===== src/rtl/lif_pkg.sv =====
// Shared definitions for the LIF neuron: register map, reset defaults, FSM states
// and 8-bit saturating helpers.
package lif_pkg;

  localparam logic [3:0] AddrWeight   = 4'h0;
  localparam logic [3:0] AddrThresh   = 4'h1;
  localparam logic [3:0] AddrLeak     = 4'h2;
  localparam logic [3:0] AddrLeakPer  = 4'h3;
  localparam logic [3:0] AddrRefract  = 4'h4;
  localparam logic [3:0] AddrCtrl     = 4'h5;
  localparam logic [3:0] AddrMembrane = 4'h8;
  localparam logic [3:0] AddrStatus   = 4'h9;
  localparam logic [3:0] AddrSpikeCnt = 4'hA;

  localparam logic [7:0] WeightRst  = 8'd20;
  localparam logic [7:0] ThreshRst  = 8'd100;
  localparam logic [7:0] LeakRst    = 8'd1;
  localparam logic [7:0] LeakPerRst = 8'd16;
  localparam logic [7:0] RefractRst = 8'd4;
  localparam logic       EnableRst  = 1'b1;

  typedef enum logic [1:0] {StIdle, StIntegrate, StRefract} lif_state_e;

  function automatic logic [7:0] sat_add8(input logic [7:0] a, input logic [7:0] b);
    logic [8:0] s;
    s = {1'b0, a} + {1'b0, b};
    return s[8] ? 8'hFF : s[7:0];
  endfunction

  function automatic logic [7:0] sat_sub8(input logic [7:0] a, input logic [7:0] b);
    return (a > b) ? (a - b) : 8'h00;
  endfunction

endpackage


===== src/rtl/lif_neuron_if.sv =====
// TinyQV-style register bus between a host (master) and the neuron (slave).
interface lif_neuron_if;
  logic [3:0] address;
  logic       data_write;
  logic [7:0] data_in;
  logic [7:0] data_out;

  modport master (output address, output data_write, output data_in, input data_out);
  modport slave  (input address, input data_write, input data_in, output data_out);
endinterface


===== src/rtl/lif_leak_timer.sv =====
// Leak period counter: ticks once every period_i cycles while enabled; period 0 disables.
module lif_leak_timer #(
  parameter int unsigned Width = 8
) (
  input  logic             clk,
  input  logic             rst_n,
  input  logic             en_i,
  input  logic             restart_i,
  input  logic [Width-1:0] period_i,
  output logic             tick_o
);

  logic [Width-1:0] cnt_q, cnt_d;
  logic             at_end;

  always_comb begin
    at_end = (period_i != '0) && (cnt_q == period_i - Width'(1));
    cnt_d  = cnt_q;
    if (restart_i) begin
      cnt_d = '0;
    end else if (en_i && (period_i != '0)) begin
      cnt_d = at_end ? '0 : cnt_q + Width'(1);
    end
  end

  // A period rewrite restarts the count, so the old period's tick is dropped.
  assign tick_o = en_i && !restart_i && at_end;

  always_ff @(posedge clk or negedge rst_n) begin
    if (!rst_n) begin
      cnt_q <= '0;
    end else begin
      cnt_q <= cnt_d;
    end
  end

endmodule


===== src/rtl/lif_neuron.sv =====
// Leaky integrate-and-fire neuron: register file, saturating membrane arithmetic and
// the IDLE/INTEGRATE/REFRACTORY control FSM.
module lif_neuron import lif_pkg::*; #(
  parameter int unsigned LEAK_W = 8
) (
  input  logic         clk,
  input  logic         rst_n,
  input  logic         spike_in,
  lif_neuron_if.slave  bus,
  output logic [7:0]   uo_out
);

  logic [7:0] weight_q, thresh_q, leak_q, leak_per_q, refract_q;
  logic       en_q;
  logic [7:0] mem_q, mem_d, cnt_q, cnt_d, ref_q, ref_d;
  logic       sticky_q, sticky_d, fire_q, fire_d;
  lif_state_e state_q, state_d;

  logic [7:0]        v1, v2;
  logic              clr, leak_restart, leak_tick, in_refract;
  logic [LEAK_W-1:0] leak_per_w;

  assign clr          = bus.data_write && (bus.address == AddrCtrl) && bus.data_in[1];
  assign leak_restart = bus.data_write && (bus.address == AddrLeakPer);
  assign leak_per_w   = LEAK_W'(leak_per_q);
  assign in_refract   = (state_q == StRefract);

  lif_leak_timer #(
    .Width (LEAK_W)
  ) u_leak_timer (
    .clk       (clk),
    .rst_n     (rst_n),
    .en_i      (en_q),
    .restart_i (leak_restart),
    .period_i  (leak_per_w),
    .tick_o    (leak_tick)
  );

  always_ff @(posedge clk or negedge rst_n) begin
    if (!rst_n) begin
      weight_q   <= WeightRst;
      thresh_q   <= ThreshRst;
      leak_q     <= LeakRst;
      leak_per_q <= LeakPerRst;
      refract_q  <= RefractRst;
      en_q       <= EnableRst;
    end else if (bus.data_write) begin
      case (bus.address)
        AddrWeight:  weight_q   <= bus.data_in;
        AddrThresh:  thresh_q   <= bus.data_in;
        AddrLeak:    leak_q     <= bus.data_in;
        AddrLeakPer: leak_per_q <= bus.data_in;
        AddrRefract: refract_q  <= bus.data_in;
        AddrCtrl:    en_q       <= bus.data_in[0];
        default: ;
      endcase
    end
  end

  always_ff @(posedge clk or negedge rst_n) begin
    if (!rst_n) begin
      state_q <= StIntegrate;
    end else begin
      state_q <= state_d;
    end
  end

  always_comb begin
    state_d  = state_q;
    mem_d    = mem_q;
    ref_d    = ref_q;
    fire_d   = 1'b0;
    // A clear coincident with a fire still counts that fire.
    cnt_d    = clr ? 8'h00 : cnt_q;
    sticky_d = clr ? 1'b0 : sticky_q;
    v1       = spike_in ? sat_add8(mem_q, weight_q) : mem_q;
    v2       = leak_tick ? sat_sub8(v1, leak_q) : v1;
    if (!en_q) begin
      state_d = StIdle;
      ref_d   = 8'h00;
    end else begin
      unique case (state_q)
        StIdle, StIntegrate: begin
          if (v2 >= thresh_q) begin
            mem_d    = 8'h00;
            fire_d   = 1'b1;
            cnt_d    = sat_add8(cnt_d, 8'd1);
            sticky_d = 1'b1;
            ref_d    = refract_q;
            state_d  = (refract_q == 8'd0) ? StIntegrate : StRefract;
          end else begin
            mem_d   = v2;
            state_d = StIntegrate;
          end
        end
        StRefract: begin
          mem_d = 8'h00;
          if (ref_q <= 8'd1) begin
            ref_d   = 8'h00;
            state_d = StIntegrate;
          end else begin
            ref_d = ref_q - 8'd1;
          end
        end
        default: state_d = StIntegrate;
      endcase
    end
  end

  always_ff @(posedge clk or negedge rst_n) begin
    if (!rst_n) begin
      mem_q    <= 8'h00;
      cnt_q    <= 8'h00;
      ref_q    <= 8'h00;
      sticky_q <= 1'b0;
      fire_q   <= 1'b0;
    end else begin
      mem_q    <= mem_d;
      cnt_q    <= cnt_d;
      ref_q    <= ref_d;
      sticky_q <= sticky_d;
      fire_q   <= fire_d;
    end
  end

  always_comb begin
    uo_out       = {5'b0, en_q, in_refract, fire_q};
    bus.data_out = 8'h00;
    case (bus.address)
      AddrWeight:   bus.data_out = weight_q;
      AddrThresh:   bus.data_out = thresh_q;
      AddrLeak:     bus.data_out = leak_q;
      AddrLeakPer:  bus.data_out = leak_per_q;
      AddrRefract:  bus.data_out = refract_q;
      AddrCtrl:     bus.data_out = {7'b0, en_q};
      AddrMembrane: bus.data_out = mem_q;
      AddrStatus:   bus.data_out = {6'b0, in_refract, sticky_q};
      AddrSpikeCnt: bus.data_out = cnt_q;
      default: ;
    endcase
  end

endmodule


===== src/flat_wrapper.sv =====
// flat-port wrapper written by rule: the top's interface ports become plain ports
module lif_neuron_flat import lif_pkg::*;
#(
  parameter int unsigned LEAK_W = 8
)
  (clk, rst_n, spike_in, uo_out, bus_address, bus_data_write, bus_data_in, bus_data_out);
  lif_neuron_if bus_i ();
  input  logic clk;
  input  logic rst_n;
  input  logic spike_in;
  output logic [7:0] uo_out;
  input wire logic [$bits(bus_i.address)-1:0] bus_address;
  input wire logic [$bits(bus_i.data_write)-1:0] bus_data_write;
  input wire logic [$bits(bus_i.data_in)-1:0] bus_data_in;
  output wire logic [$bits(bus_i.data_out)-1:0] bus_data_out;
  assign bus_i.address = bus_address;
  assign bus_i.data_write = bus_data_write;
  assign bus_i.data_in = bus_data_in;
  assign bus_data_out = bus_i.data_out;
  lif_neuron #(.LEAK_W(LEAK_W)) u_core (.clk(clk), .rst_n(rst_n), .spike_in(spike_in), .bus(bus_i), .uo_out(uo_out));
endmodule

===== config.mk =====
export PLATFORM = ihp-sg13g2
export DESIGN_NAME = lif_neuron_flat
export DESIGN_NICKNAME = d
export VERILOG_FILES = /design/src/rtl/lif_pkg.sv /design/src/rtl/lif_neuron_if.sv /design/src/rtl/lif_leak_timer.sv /design/src/rtl/lif_neuron.sv /design/src/flat_wrapper.sv
export SDC_FILE = /design/constraint.sdc
export NUM_CORES = 1
export LEC_CHECK = 0
export BUFFER_PORTS_ARGS = -buffer_cell sg13g2_buf_2
export CAP_MARGIN = 20
export CORE_MARGIN = 22
export CORE_UTILIZATION = 34
export CTS_CLUSTER_SIZE = 7
export DETAILED_ROUTE_END_ITERATION = 12
export SLEW_MARGIN = 0
export SYNTH_ARGS = -nofsm -noshare
export SYNTH_HDL_FRONTEND = slang
export SYNTH_SLANG_ARGS = --single-unit

===== constraint.sdc =====
create_clock -name clk -period 3.1 [get_ports clk]
set_input_delay 0.155 -clock clk [delete_from_list [all_inputs] [get_ports clk]]
set_output_delay 0.155 -clock clk [all_outputs]
set_load 0.01 [all_outputs]

== Word-level counts from Yosys, hierarchy flattened ==
Index checks and enable logic that the tools add are counted.
Cells by class
  add/sub/neg operators: 6
  magnitude comparators: 3
  eq/ne operators: 14
  multiplexer cells: 31
  reduce and logical (&&, ||, !) cells: 23
Operator list (number)
  8-bit 2-to-1 mux: 16
  8-bit one-hot mux with 9 select lines: 1
  8-bit one-hot mux with 2 select lines: 2
  2-bit AND reduction: 8
  8-bit by 1-bit subtractor with 8-bit output, second input constant: 2
  4-bit == test, second input constant: 3
  8-bit by 1-bit adder with 9-bit output, second input constant: 1
  8-bit by 8-bit adder with 9-bit output: 1
  3-bit inequality test, second input constant: 3
  8-bit by 1-bit adder with 8-bit output, second input constant: 1
  4-bit by 2-bit == test with 1-bit output, second input constant: 2
  4-bit by 3-bit == test with 1-bit output, second input constant: 2
  8-bit == test: 1
  8-bit greater-or-equal comparator: 1
  8-bit greater-than comparator: 1
  8-bit by 1-bit <= comparator with 1-bit output, second input constant: 1
  8-bit logical NOT: 1
  2-bit 2-to-1 mux: 4
  8-bit nonzero test: 1
  8-bit subtractor: 1
  1-bit logical AND: 7
  1-bit 2-to-1 mux: 7
  4-bit by 1-bit == test with 1-bit output, second input constant: 1
  4-bit logical NOT: 1
  7 further kinds: 8
Storage, ports and cells
  flip-flop bits (word level): 77
  input port bits: 16
  output and inout port bits: 16
  word-level logic and storage cells: 90

== Longest topological paths before layout ==
Gate-level depths: netlist (run 1).
  depth after elaboration: 10
  depth in mapped cells: 26
  gate-level depth less buffers: 19

== By module ==
A second synthesis (run 1) with hierarchy kept.
Second synthesis, totals
  cell total of the unflattened synthesis: 801
  area, all modules: 11124.4 µm²
By module, submodules not included
  lif_neuron: instances 1, cells each 709, area each 9856.2 µm², seq. area each 3380.2 µm²
  lif_leak_timer: instances 1, cells each 92, area each 1268.2 µm², seq. area each 391.9 µm²

== Worst setup path after synthesis (run 1) ==
No wires, ideal clock.
  kind: register -> register
  from: register u_core.mem_q[0]
  to: register u_core.ref_q[1]
  setup time: 0.123 ns
  arrival time: 2.944 ns
  data required time: 2.977 ns
  path slack: 0.033 ns
  cell stages (with the launch flop): 26
  path buffers: 7
  period minus slack after synthesis: 3.067 ns
  path through: dfrbpq_1 buf_8 a21o_2 a221oi_1 buf_4 or4_1 buf_2 o21ai_1 nand3_1 a21o_1 buf_4 a21o_1 a21o_1 buf_2 a21oi_2 o21ai_1 a221oi_1 a21oi_1 nand2_1 nand4_1 a221oi_1 a21o_1 buf_8 buf_8 nand4_1 nand4_1
On the way
  word-level cells in the longest chain between the ends: 9
  elaborated cells between the ends (all ways): 10
  those cells by class: add/sub (2); order compare (2); eq/ne (1); mux (4); reduce/logical (1)
Ends and longest elaborated chain
  start: declaration: line lif_neuron.sv:15  | logic [7:0] mem_q, mem_d, cnt_q, cnt_d, ref_q, ref_d;
  start signal: assignment: line lif_neuron.sv:118  | mem_q <= mem_d;
  8-bit by 8-bit adder with 9-bit output: line lif_pkg.sv:26  | s = {1'b0, a} + {1'b0, b};
  8-bit 2-to-1 mux: line lif_pkg.sv:27  | return s[8] ? 8'hFF : s[7:0];
  8-bit 2-to-1 mux (*): line lif_neuron.sv:76  | v1 = spike_in ? sat_add8(mem_q, weight_q) : mem_q;
  8-bit subtractor / 8-bit greater-than comparator (equally long branches): line lif_pkg.sv:31  | return (a > b) ? (a - b) : 8'h00;
  8-bit 2-to-1 mux: line lif_pkg.sv:31
  8-bit 2-to-1 mux (*): line lif_neuron.sv:77  | v2 = leak_tick ? sat_sub8(v1, leak_q) : v1;
  8-bit greater-or-equal comparator (*): line lif_neuron.sv:84  | if (v2 >= thresh_q) begin
  3-bit inequality test (no line) (*)
  2-bit AND reduction (no line) (*)
  end signal: assignment: line lif_neuron.sv:120  | ref_q <= ref_d;
  end: declaration: line lif_neuron.sv:15
Every way passes the cells marked *; elsewhere a longest branch is shown, timed or not.
A chain may end at the register's enable or synchronous reset.

== Final worst setup path (run 1) ==
  from: register u_core.mem_q[0]
  to: register u_core.mem_q[4]
On the way
  word-level cells in the longest chain between the ends: 9
  elaborated cells between the ends (all ways): 10
  those cells by class: add/sub (2); order compare (2); mux (6)
Ends and longest elaborated chain
  8-bit by 8-bit adder with 9-bit output: line lif_pkg.sv:26
  8-bit 2-to-1 mux: line lif_pkg.sv:27
  8-bit 2-to-1 mux (*): line lif_neuron.sv:76
  8-bit subtractor / 8-bit greater-than comparator (equally long branches): line lif_pkg.sv:31
  8-bit 2-to-1 mux: line lif_pkg.sv:31
  8-bit 2-to-1 mux (*): line lif_neuron.sv:77
  8-bit greater-or-equal comparator: line lif_neuron.sv:84
  8-bit 2-to-1 mux (*): line lif_neuron.sv:84
  8-bit one-hot mux with 2 select lines (*): line lif_neuron.sv:82  | unique case (state_q)
Marked as above.

==> metrics.cfg, run 1 <==
[die]
floorplan.initialDensity_pct = 34.7
die_w_um = 221
tapCellCount = 0
die-area_um2 = 49000
die-height_um = 221
rows = 46
io_pins = 32
core_um2 = 30800

[worst_setup_path]
crit_fanout = 7
worst-setup-path-type = reg -> reg
path_common_cell = buf_2
worstSetupEndpointType = flop
startpoint_type = flop
slowest_stage = o21ai_1
crit_buf_inv = 9
required_ns = 3.23
critical_path_arrival_ns = 3.53
crit_family = compound AO/OA/AOI/OAI gates
slowest_delay_ns = 0.21

[layout]
post-route-cell-area_um2 = 12800
syn_to_final_growth_pct = 19.9
final_nets = 984
n_antenna_cell = 0
nFillCells = 1958
drive_above_1_share_pct = 10.8
utilization_pct = 41.7
final_cells = 969

[timing]
tightest_slew_ns = 0.819
hold_slack_ns = 0.0363
final_max_slew_viol_count = 0
period_needed_ns = 3.40
worst_slack_ns = -0.300
finalSetupViolCount = 28
slew_headroom_pct = 67.3
drv_fanout = 1
hold_violations = 0
fmax_mhz = 294
fin_skew_ns = 0.00325
period_share_pct = 110
rsz0062_at_grt = true

[yosys]
synth_area_um2 = 10700
yosysTopAreaCellShare_pct = 35.3
avgSynthCellArea_um2 = 13.7
synth_cell_types = 37
ys_ff_latch = 77
seq_area_frac_synth_pct = 35.3
yosys-top-cells-area = dfrbpq_1, o21ai_1, mux2_1, nand2_1, nor2_1
ys_warn_count = 1
synth_cells = 783
ys.flop_type = dfrbpq_1
synth_top_area_cell = dfrbpq_1

[clock_tree]
clk_path_buf_depth = 2
cts_sinks = 77
ctsRootBufferMaster = buf_8
cts_inserted_buffers = 17
cts_tree = built
postCtsHoldBufs = 0
cts.clk_slew.worst_paths_ns = 0.03
h-tree-depth = 4
clock_latency_ns = 0.30

[route]
dr.pass1.iters = 4
vias = 6332
routed_wirelength_um = 26100
remaining_drc_errors = 0
wl_metal4_um = 1440
drt_iter0_markers = 412
ant_nets = 0
wl_metal3_um = 12000
highest_layer = Metal5
metal2_length_um = 12600
wl_per_cell_um = 26.9
vias_per_cell = 6.53

[global_route]
gr-total-overflow = 0
grt_pass1_vias = 5987
grt_usage_pct = 7.17
antenna_found_initial = 0
grt_max_degree = 17
grt_pass1_wl_um = 40100

[run_status]
violations = fanout limit, setup timing
status = finished with violations

[hold_path]
hold_class = in -> reg

[placement]
portBuffers = 26
post-place-cells = 888
place_hpwl_um = 20100
gp_congestion = 0.508
dpl-instance-area_um2 = 11400

[power]
ir_drop_mv = 11.9
p_per_area_nw_per_um2 = 419
p_leak_nw = 1190
finalPower_mw = 5.38

[flow_run]
max-cap-violations = 0

-- layer usage --
| layer | vias to the layer above | track usage [%] |
|---|---|---|
| Metal5 | - | 0 |
| Metal4 | 2 | 0.0455 |
| Metal3 | 243 | 11.9 |
| Metal2 | 2910 | 17.3 |
| Metal1 | 3177 | - |
-- metrics by stage --
stage / setup TNS, ns / worst slack (ns)
floorplan: 0 / 0.0334
global placement: -5.08 / -0.238
detailed placement: -7.28 / -0.323
CTS: -1.63 / -0.0966
global route: -11.03 / -0.460
finish: -6.18 / -0.300
-- path summary, 6_finish.rpt --
check | endpoint | start | slack [ns] | depth (start not counted)
max | u_core.mem_q[4] | u_core.mem_q[0] | -0.30 | 27
max in group asynchronous | u_core.weight_q[1] | rst_n | 2.18 | 4
min | u_core.leak_q[0] | bus_data_in[0] | 0.04 | 2
min in group asynchronous | u_core.u_leak_timer.cnt_q[6] | rst_n | 0.09 | 1
min reg2reg | u_core.thresh_q[6] | u_core.thresh_q[6] | 0.32 | 2
max reg2reg | u_core.mem_q[4] | u_core.mem_q[0] | -0.30 | 27
-- worst reg2reg max path: stages (launching register included) --
cell      delay [ns]
dfrbpq_2        0.19
a21o_2          0.14
a221oi_1        0.13
buf_2           0.13
buf_2           0.09
or4_1           0.10
buf_4           0.11
a21oi_2         0.10
o21ai_1         0.15
and2_2          0.16
a21oi_2         0.07
buf_2           0.10
a221oi_1        0.16
buf_1           0.13
nand2_1         0.08
nor2_2          0.12
o21ai_1         0.09
buf_2           0.12
nand3_1         0.08
buf_1           0.09
nand3_1         0.13
a21oi_2         0.10
a221oi_1        0.05
buf_2           0.11
buf_2           0.08
a21oi_2         0.09
nand2_2         0.13
o21ai_1         0.21
-- state kept, by name, summed over array words and instances, names as in the netlist, 8 cells and up --
| name | count |
|---|---|
| u_core.mem_q | 8 |
| u_core.cnt_q | 8 |
| u_core.ref_q | 8 |
| u_core.weight_q | 8 |
| u_core.leak_q | 8 |
| u_core.thresh_q | 8 |
| u_core.refract_q | 8 |
| u_core.u_leak_timer.cnt_q | 8 |
| u_core.leak_per_q | 8 |
-- cell usage after synthesis, drive strengths merged (8+ instances only) --
| cell | count |
|---|---|
| a21o | 20 |
| a21oi | 45 |
| a221oi | 29 |
| a22oi | 20 |
| and2 | 31 |
| and3 | 10 |
| buf | 75 |
| dfrbpq | 77 |
| inv | 45 |
| mux2 | 37 |
| nand2 | 77 |
| nand2b | 16 |
| nand3 | 37 |
| nand4 | 12 |
| nor2 | 65 |
| nor2b | 8 |
| nor3 | 28 |
| nor4 | 13 |
| o21ai | 87 |
| or2 | 8 |
| xnor2 | 18 |
-- layout make-up --
| class | count | area, um2 | area share, % |
|---|---|---|---|
| Multi-Input combinational cell | 585 | 6120 | 47.7 |
| Sequential cell | 77 | 3780 | 29.5 |
| Timing Repair Buffer | 237 | 1880 | 14.6 |
| Clock buffer | 17 | 749 | 5.84 |
| Inverter | 45 | 249 | 1.94 |
| Tie cell | 5 | 36.3 | 0.283 |
| Clock inverter | 3 | 16.3 | 0.127 |
-- where the power goes --
group	internal, mW	switching [mW]	total (mW)
clock network	0.774	0.332	1.11
registers	1.76	0.244	2.00
logic	1.04	1.22	2.27
total	3.57	1.80	5.38
-- placed cells by master, fill, tap and decap left out, types with 9 or more instances in the layout --
master	count
nand2_1	74
buf_2	42
and2_1	30
nor4_1	9
a21o_1	18
mux2_1	37
o21ai_1	87
nand3_1	37
nand2b_1	16
dfrbpq_1	73
nor3_1	24
nand4_1	12
nor2_1	61
a21oi_1	32
buf_16	16
xnor2_1	18
a221oi_1	29
a21oi_2	13
a22oi_1	20
buf_1	189
inv_1	46
-- cells by family after synthesis --
kind of cell | count (synthesis) | share of synthesized area, %
AND/OR/NAND/NOR | 325 | 27.0
AO/OA/AOI/OAI | 201 | 19.8
buffers and inverters | 120 | 8.57
flip-flops | 77 | 35.3
multiplexers | 37 | 6.28
XOR/XNOR | 22 | 2.99
other | 1 | 0.0678
-- what timing repair did --
item	4_1_cts	5_1_grt
gates resized for setup	31	9
pin swaps	52	13
setup endpoints to repair	28	28
setup buffers	53	8
Power figures use the tool's default switching activity.
==> inputs of run 2 (changes only) <==
--- a/config.mk
+++ b/config.mk
@@ -9,7 +9,8 @@
 export CAP_MARGIN = 20
 export CORE_MARGIN = 22
-export CORE_UTILIZATION = 34
+export CORE_UTILIZATION = 55
 export CTS_CLUSTER_SIZE = 7
 export DETAILED_ROUTE_END_ITERATION = 12
+export PLACE_DENSITY = 0.77
 export SLEW_MARGIN = 0
 export SYNTH_ARGS = -nofsm -noshare
==> constraint.sdc (replaced) <==
create_clock -name clk -period 3.1 [get_ports clk]
set_input_delay 0.155 -clock clk [delete_from_list [all_inputs] [get_ports clk]]
set_output_delay 0.155 -clock clk [all_outputs]
set_load 0.05 [all_outputs]
==> run 2 against run 1 <==
Net effect: the flow still finishes with violations (fanout limit, setup timing); final cell count is 0.21% higher; setup slack gained 0.049 ns; power increased by 2.2%; clock-buffer cell count unchanged; via count is 6.5% higher; global-route usage is 3.3 points higher; critical endpoint is now u_core.ref_q[4].
==> metrics.cfg, run 2 (synthesized netlist as in run 1, its figures left out) <==
[run_status]
status = finished with violations
violations = fanout limit, setup timing

[clock_tree]
clk_path_buf_depth = 2  ; unchanged
cts_sinks = 77  ; unchanged
ctsRootBufferMaster = buf_8
h-tree-depth = 4  ; unchanged
postCtsHoldBufs = 0  ; unchanged
clock_latency_ns = 0.30  ; about the same
cts_inserted_buffers = 17  ; unchanged
cts_tree = built
cts.clk_slew.worst_paths_ns = 0.03  ; about the same

[hold_path]
min_to = u_core.leak_q[0]
hold_class = in -> reg
min_from = bus_data_in[0]
worstHoldPathCells = 2  ; unchanged

[timing]
slew_headroom_pct = 69.6  ; +2.3 points
fmax_mhz = 298  ; +1.5%
finalSetupViolCount = 28  ; unchanged
worst_slack_ns = -0.251  ; +0.0491 ns
timing.setup.tns_ns = -5.47  ; +0.704 ns
period_share_pct = 108  ; -1.6 points
final_max_slew_viol_count = 0  ; unchanged
rsz0062_at_grt = true
hold_violations = 0  ; unchanged
period_needed_ns = 3.35  ; -0.0491 ns
fin_skew_ns = 0.00876  ; +0.00551 ns
drv_fanout = 1  ; unchanged
hold_slack_ns = 0.0426  ; +0.00633 ns
tightest_slew_ns = 0.761  ; -0.0578 ns

[global_route]
grt_pass1_wl_um = 41100  ; +2.4%
grt_max_degree = 17  ; unchanged
grt_usage_pct = 10.5  ; +3.3 points
gr-total-overflow = 0  ; unchanged
antenna_found_initial = 0  ; unchanged
grt_pass1_vias = 6376  ; +6.5%

[route]
metal2_length_um = 12400  ; -1.4%
wl_metal4_um = 2720  ; +89%
drt_iter0_markers = 726  ; +76%
vias = 6745  ; +6.5%
dr.pass1.iters = 5  ; +1
remaining_drc_errors = 0  ; unchanged
vias_per_cell = 6.95  ; +6.3%
routed_wirelength_um = 26400  ; +1.2%
wl_per_cell_um = 27.2  ; +1.0%
ant_nets = 0  ; unchanged
wl_metal3_um = 11100  ; -7.6%

[die]
io_pins = 32  ; unchanged
die_w_um = 183  ; -17%
core_um2 = 18900  ; -38%
die-height_um = 183  ; -17%
floorplan.initialDensity_pct = 56.5  ; +22 points
die-area_um2 = 33700  ; -31%
rows = 36  ; -22%
tapCellCount = 0  ; unchanged

[flow_run]
max-cap-violations = 0  ; unchanged

[power]
p_seq_share_pct = 36.6  ; -0.6 points
p_per_area_nw_per_um2 = 428  ; +2.2%
power_frac_clock_pct = 20.0  ; -0.6 points
ir_drop_mv = 12.4  ; +4.5%
finalPower_mw = 5.50  ; +2.2%
p_leak_nw = 473  ; -60%
p_sw_share_pct = 34.5  ; +0.96 points
p_int_mw = 3.60  ; +0.76%
comb_power_share_pct = 43.4  ; +1.2 points
switchingPower_mw = 1.89  ; +5.2%

[layout]
layout_common_cells = buf_1, o21ai_1, nand2_1, dfrbpq_1, nor2_1
mostFrequentLayoutCell = buf_1
final_nets = 986  ; +0.20%
drive_above_1_share_pct = 12.2  ; +1.3 points
post-route-cell-area_um2 = 12800  ; about the same
n_antenna_cell = 0  ; unchanged
syn_to_final_growth_pct = 20.0  ; about the same

[placement]
dp_slack_ns = -0.235  ; +0.0881 ns
gp_congestion = 0.507  ; about the same
dpl-instance-area_um2 = 11500  ; +0.45%
place_hpwl_um = 19600  ; -2.3%
portBuffers = 26  ; unchanged

[worst_setup_path]
startpoint_type = flop
worst-setup-path-type = reg -> reg
required_ns = 3.28  ; +0.05 ns
r2r_start = u_core.mem_q[0]
critical_path_arrival_ns = 3.53  ; about the same
worstSetupEndpointType = flop
r2r_cells = 23  ; -15%
crit_fanout = 7  ; unchanged
r2r_setup_slack_ns = -0.25  ; +0.05 ns
worstReg2RegEnd = u_core.ref_q[4]

## run 2: changes by cell type in the layout (fill, tap and decap cells not counted), sizes merged
cell,before,now
buf,254,256
## run 2: timing repair
| item | 4_1_cts | 5_1_grt |
|---|---|---|
| resized for setup | 30 | 25 |
| pin swaps | 41 | 43 |
| endpoints found under the setup margin | 28 | 28 |
| setup buffers | 47 | 18 |
## run 2: area by class of cell
cell class,instances,area [um2]
Clock buffer,17,749
Clock inverter,3,16.3
Fill cell,893,6110
Inverter,45,249
Multi-Input combinational cell,585,6110
Sequential cell,77,3780
Tie cell,5,36.3
Timing Repair Buffer,239,1890
## run 2: worst max path at each step
stage | startpoint | endpoint | slack, ns | cells past startpoint
global route | u_core.weight_q[1] | u_core.cnt_q[5] | -0.46 | 21
floorplan | u_core.mem_q[0] | u_core.ref_q[1] | 0.03 | 25
detailed placement | u_core.weight_q[0] | u_core.cnt_q[5] | -0.23 | 23
global placement | u_core.weight_q[0] | u_core.ref_q[7] | -0.11 | 21
finish | u_core.mem_q[0] | u_core.ref_q[4] | -0.25 | 23
CTS | u_core.weight_q[0] | u_core.cnt_q[5] | -0.06 | 21
## run 2: layer usage
metal	share of wire, %	up-vias	track usage [%]
Metal1	-	3176	-
Metal2	47	3107	26.1
Metal3	42	443	15.9
Metal4	10	19	1.26
Metal5	0.66	-	0
## run 2: power by group through the flow
stage	Clock [mW]	Combinational (mW)	Sequential, mW
after floorplan	0	1.53	1.86
after global placement	0	1.94	2.00
after detailed placement	0	2.01	2.01
after CTS	1.11	2.22	2.00
after global routing	1.14	2.60	2.04
final	1.10	2.39	2.01
## run 2: through the flow
stage          cells  utilization, %
2_1_floorplan    787               -
3_3_place_gp     893            60.5
3_5_place_dp     893            60.5
4_1_cts          959            67.0
5_1_grt          971            67.7
6_report         971            67.7
## run 2: critical path, stage by stage (launching register included)
cell and delay [ns]:
dfrbpq_2 0.19, a21o_2 0.14, a221oi_1 0.15, buf_2 0.14, or4_1 0.17, a221oi_1 0.11, nor3_1 0.14, and3_2 0.21
xnor2_1 0.09, or4_1 0.26, a21oi_2 0.13, o21ai_1 0.09, o21ai_1 0.09, buf_2 0.13, buf_1 0.09, a21oi_1 0.09
nand3_1 0.07, nand4_1 0.13, a221oi_1 0.23, buf_2 0.15, a21oi_2 0.11, buf_4 0.11, o21ai_1 0.13, o21ai_1 0.08
==> inputs of run 3 (changes only) <==
==> constraint.sdc (replaced) <==
create_clock -name clk -period 3.1 [get_ports clk]
set_input_delay 0.155 -clock clk [delete_from_list [all_inputs] [get_ports clk]]
set_output_delay 0.155 -clock clk [all_outputs]
set_load 0.01 [all_outputs]
==> run 3 against run 2 <==
Net effect: the run still ends with fanout limit, setup timing unresolved; critical endpoint is now u_core.cnt_q[6]; sequential power barely moved; power fell by 2.2%; fmax fell by 1.8%; non-clock buffer count fell by 18; setup slack got worse by 0.061 ns; flip-flop and latch count did not move; die area did not move; critical path depth rose by 1; final area fell by 0.79%; clock power barely moved; highest routed layer unchanged.
==> metrics.cfg, run 3 (synthesized netlist as in run 1, its figures left out) <==
[run_status]
status = finished with violations
violations = fanout limit, setup timing

[die]
die-area_um2 = 33700  ; unchanged
tapCellCount = 0  ; unchanged
core_um2 = 18900  ; unchanged
die-height_um = 183  ; unchanged
io_pins = 32  ; unchanged
die_w_um = 183  ; unchanged
rows = 36  ; unchanged
floorplan.initialDensity_pct = 56.5  ; unchanged

[global_route]
gr-total-overflow = 0  ; unchanged
grt_usage_pct = 10.6  ; +0.079 points
grt_pass1_vias = 6186  ; -3.0%
grt_pass1_wl_um = 41300  ; +0.35%
antenna_found_initial = 0  ; unchanged
grt_max_degree = 17  ; unchanged

[layout]
layout_common_cells = buf_1, o21ai_1, dfrbpq_1, nand2_1, nor2_1
syn_to_final_growth_pct = 19.0
nFillCells = 886  ; -0.78%
drive_above_1_share_pct = 11.1  ; -1.0 points
final_nets = 968  ; -1.8%
n_antenna_cell = 0  ; unchanged
final_cells = 953  ; -1.9%
mostFrequentLayoutCell = buf_1
post-route-cell-area_um2 = 12700  ; -0.79%

[placement]
dpl-instance-area_um2 = 11500  ; unchanged
portBuffers = 26  ; unchanged
gp_congestion = 0.509  ; +0.34%
post-place-cells = 893  ; unchanged
dp_slack_ns = -0.288  ; -0.0532 ns
place_hpwl_um = 20200  ; +2.9%

[clock_tree]
h-tree-depth = 4  ; unchanged
cts_inserted_buffers = 17  ; unchanged
cts_tree = built
clk_path_buf_depth = 2  ; unchanged
ctsRootBufferMaster = buf_8
cts.clk_slew.worst_paths_ns = 0.03  ; about the same
clock_latency_ns = 0.30  ; about the same
cts_sinks = 77  ; unchanged

[hold_path]
hold_class = in -> reg
worstHoldPathCells = 2  ; unchanged

[timing]
hold_slack_ns = 0.0548  ; +0.0121 ns
finalSetupViolCount = 28  ; unchanged
fmax_mhz = 293  ; -1.8%
fin_skew_ns = 0.00628  ; -0.00248 ns
worst_slack_ns = -0.312  ; -0.0612 ns
period_share_pct = 110  ; +2.0 points
drv_fanout = 1  ; unchanged
hold_violations = 0  ; unchanged
final_max_slew_viol_count = 0  ; unchanged
period_needed_ns = 3.41  ; +0.0612 ns
slew_headroom_pct = 66.7  ; -3.0 points
rsz0062_at_grt = true
tightest_slew_ns = 0.836  ; +0.0747 ns

[route]
vias_per_cell = 6.90  ; -0.65%
wl_metal4_um = 2770  ; +1.8%
vias = 6577  ; -2.5%
ant_nets = 0  ; unchanged
drt_iter0_markers = 638  ; -12%
wl_metal3_um = 11000  ; -1.1%
wl_per_cell_um = 27.5  ; +1.0%
metal2_length_um = 12400  ; -0.23%
routed_wirelength_um = 26200  ; -0.87%
dr.pass1.iters = 6  ; +1
remaining_drc_errors = 0  ; unchanged

[worst_setup_path]
slowest_delay_ns = 0.22  ; -0.04 ns
slowest_stage = a221oi_1
worstSetupEndpointType = flop
startpoint_type = flop
crit_fanout = 5  ; -2
path_cells = a21o_2, a221oi_1, buf_2, or4_1, a21oi_2, o21ai_1, and2_2, buf_2, a21oi_2, a221oi_1, nand2_1, buf_1, o21ai_1, a221oi_1, buf_2, a21oi_2, nor2b_2, nor4_2, a221oi_1, buf_2, a21oi_2, buf_2, nor2_2, a221oi_1
required_ns = 3.25  ; -0.03 ns
worst-setup-path-type = reg -> reg
r2r_cells = 24  ; +4.3%
critical_path_arrival_ns = 3.56  ; +0.03 ns

[power]
switchingPower_mw = 1.83  ; -3.6%
ir_drop_mv = 3.24  ; -74%
p_sw_share_pct = 34.0  ; -0.50 points
p_int_mw = 3.55  ; -1.4%
p_leak_nw = 481  ; +1.7%
power_frac_clock_pct = 20.7  ; +0.7 points
comb_power_share_pct = 42.0  ; -1.4 points
finalPower_mw = 5.38  ; -2.2%
p_seq_share_pct = 37.3  ; +0.7 points
p_per_area_nw_per_um2 = 422  ; -1.4%

[flow_run]
max-cap-violations = 0  ; unchanged

run 3: cell types whose count changed in the layout (fill, tap and decap cells not counted), sizes merged:
cell | before | now
buf | 256 | 238
run 3: layout make-up:
type / instances / area [um2] / area share [%]
tie: 5 / 36.3 / 0.285
clock buffer: 17 / 749 / 5.89
timing repair buffer: 221 / 1770 / 13.9
inverter: 45 / 249 / 1.95
clock inverter: 3 / 16.3 / 0.128
sequential: 77 / 3780 / 29.7
multi-input combinational: 585 / 6130 / 48.2
run 3: timing repair:
action	4_1_cts	5_1_grt
pin swaps	44	32
endpoints found under the setup margin	28	28
resized for setup	32	10
setup buffers	32	11
hold buffers	0	0
gates cloned	0	0
run 3: path summary, 6_finish.rpt:
check | startpoint | end | slack (ns)
min in group asynchronous | rst_n | u_core.ref_q[4] | 0.09
worst min register to register | u_core.thresh_q[6] | u_core.thresh_q[6] | 0.31
max in group asynchronous | rst_n | u_core.mem_q[4] | 2.23
worst max-delay path | u_core.mem_q[0] | u_core.cnt_q[6] | -0.31
worst min-delay path | bus_data_in[0] | u_core.leak_q[0] | 0.05
worst max register to register | u_core.mem_q[0] | u_core.cnt_q[6] | -0.31
run 3: routing by layer:
layer,part of all wire [%],vias up,global-route usage (%)
Metal5,0.18,-,0
Metal1,-,3133,-
Metal2,47,2991,26.6
Metal4,11,14,1.22
Metal3,42,439,15.8
run 3: power by group through the flow:
stage / combinational (mW) / sequential [mW] / clock [mW]
CTS: 2.15 / 2.01 / 1.11
global route: 2.47 / 2.04 / 1.15
detailed placement: 1.98 / 2.01 / 0
finish: 2.26 / 2.01 / 1.11
floorplan: 1.49 / 1.86 / 0
global placement: 1.90 / 2.00 / 0
run 3: worst max-delay path: cells and delay by family, from the launching register on:
kind	cells	cell delay (ns)
AOI/OAI and AO/OA	12	1.66
and+or+nand+nor	6	0.72
buffers and inverters	6	0.67
DFF	1	0.20
run 3: metrics by stage:
stage / setup TNS, ns / utilization (%)
finish: -6.31 / 67.2
CTS: -1.63 / 66.5
floorplan: 0 / -
global placement: -1.57 / 60.5
detailed placement: -5.93 / 60.5
global route: -12.76 / 67.2
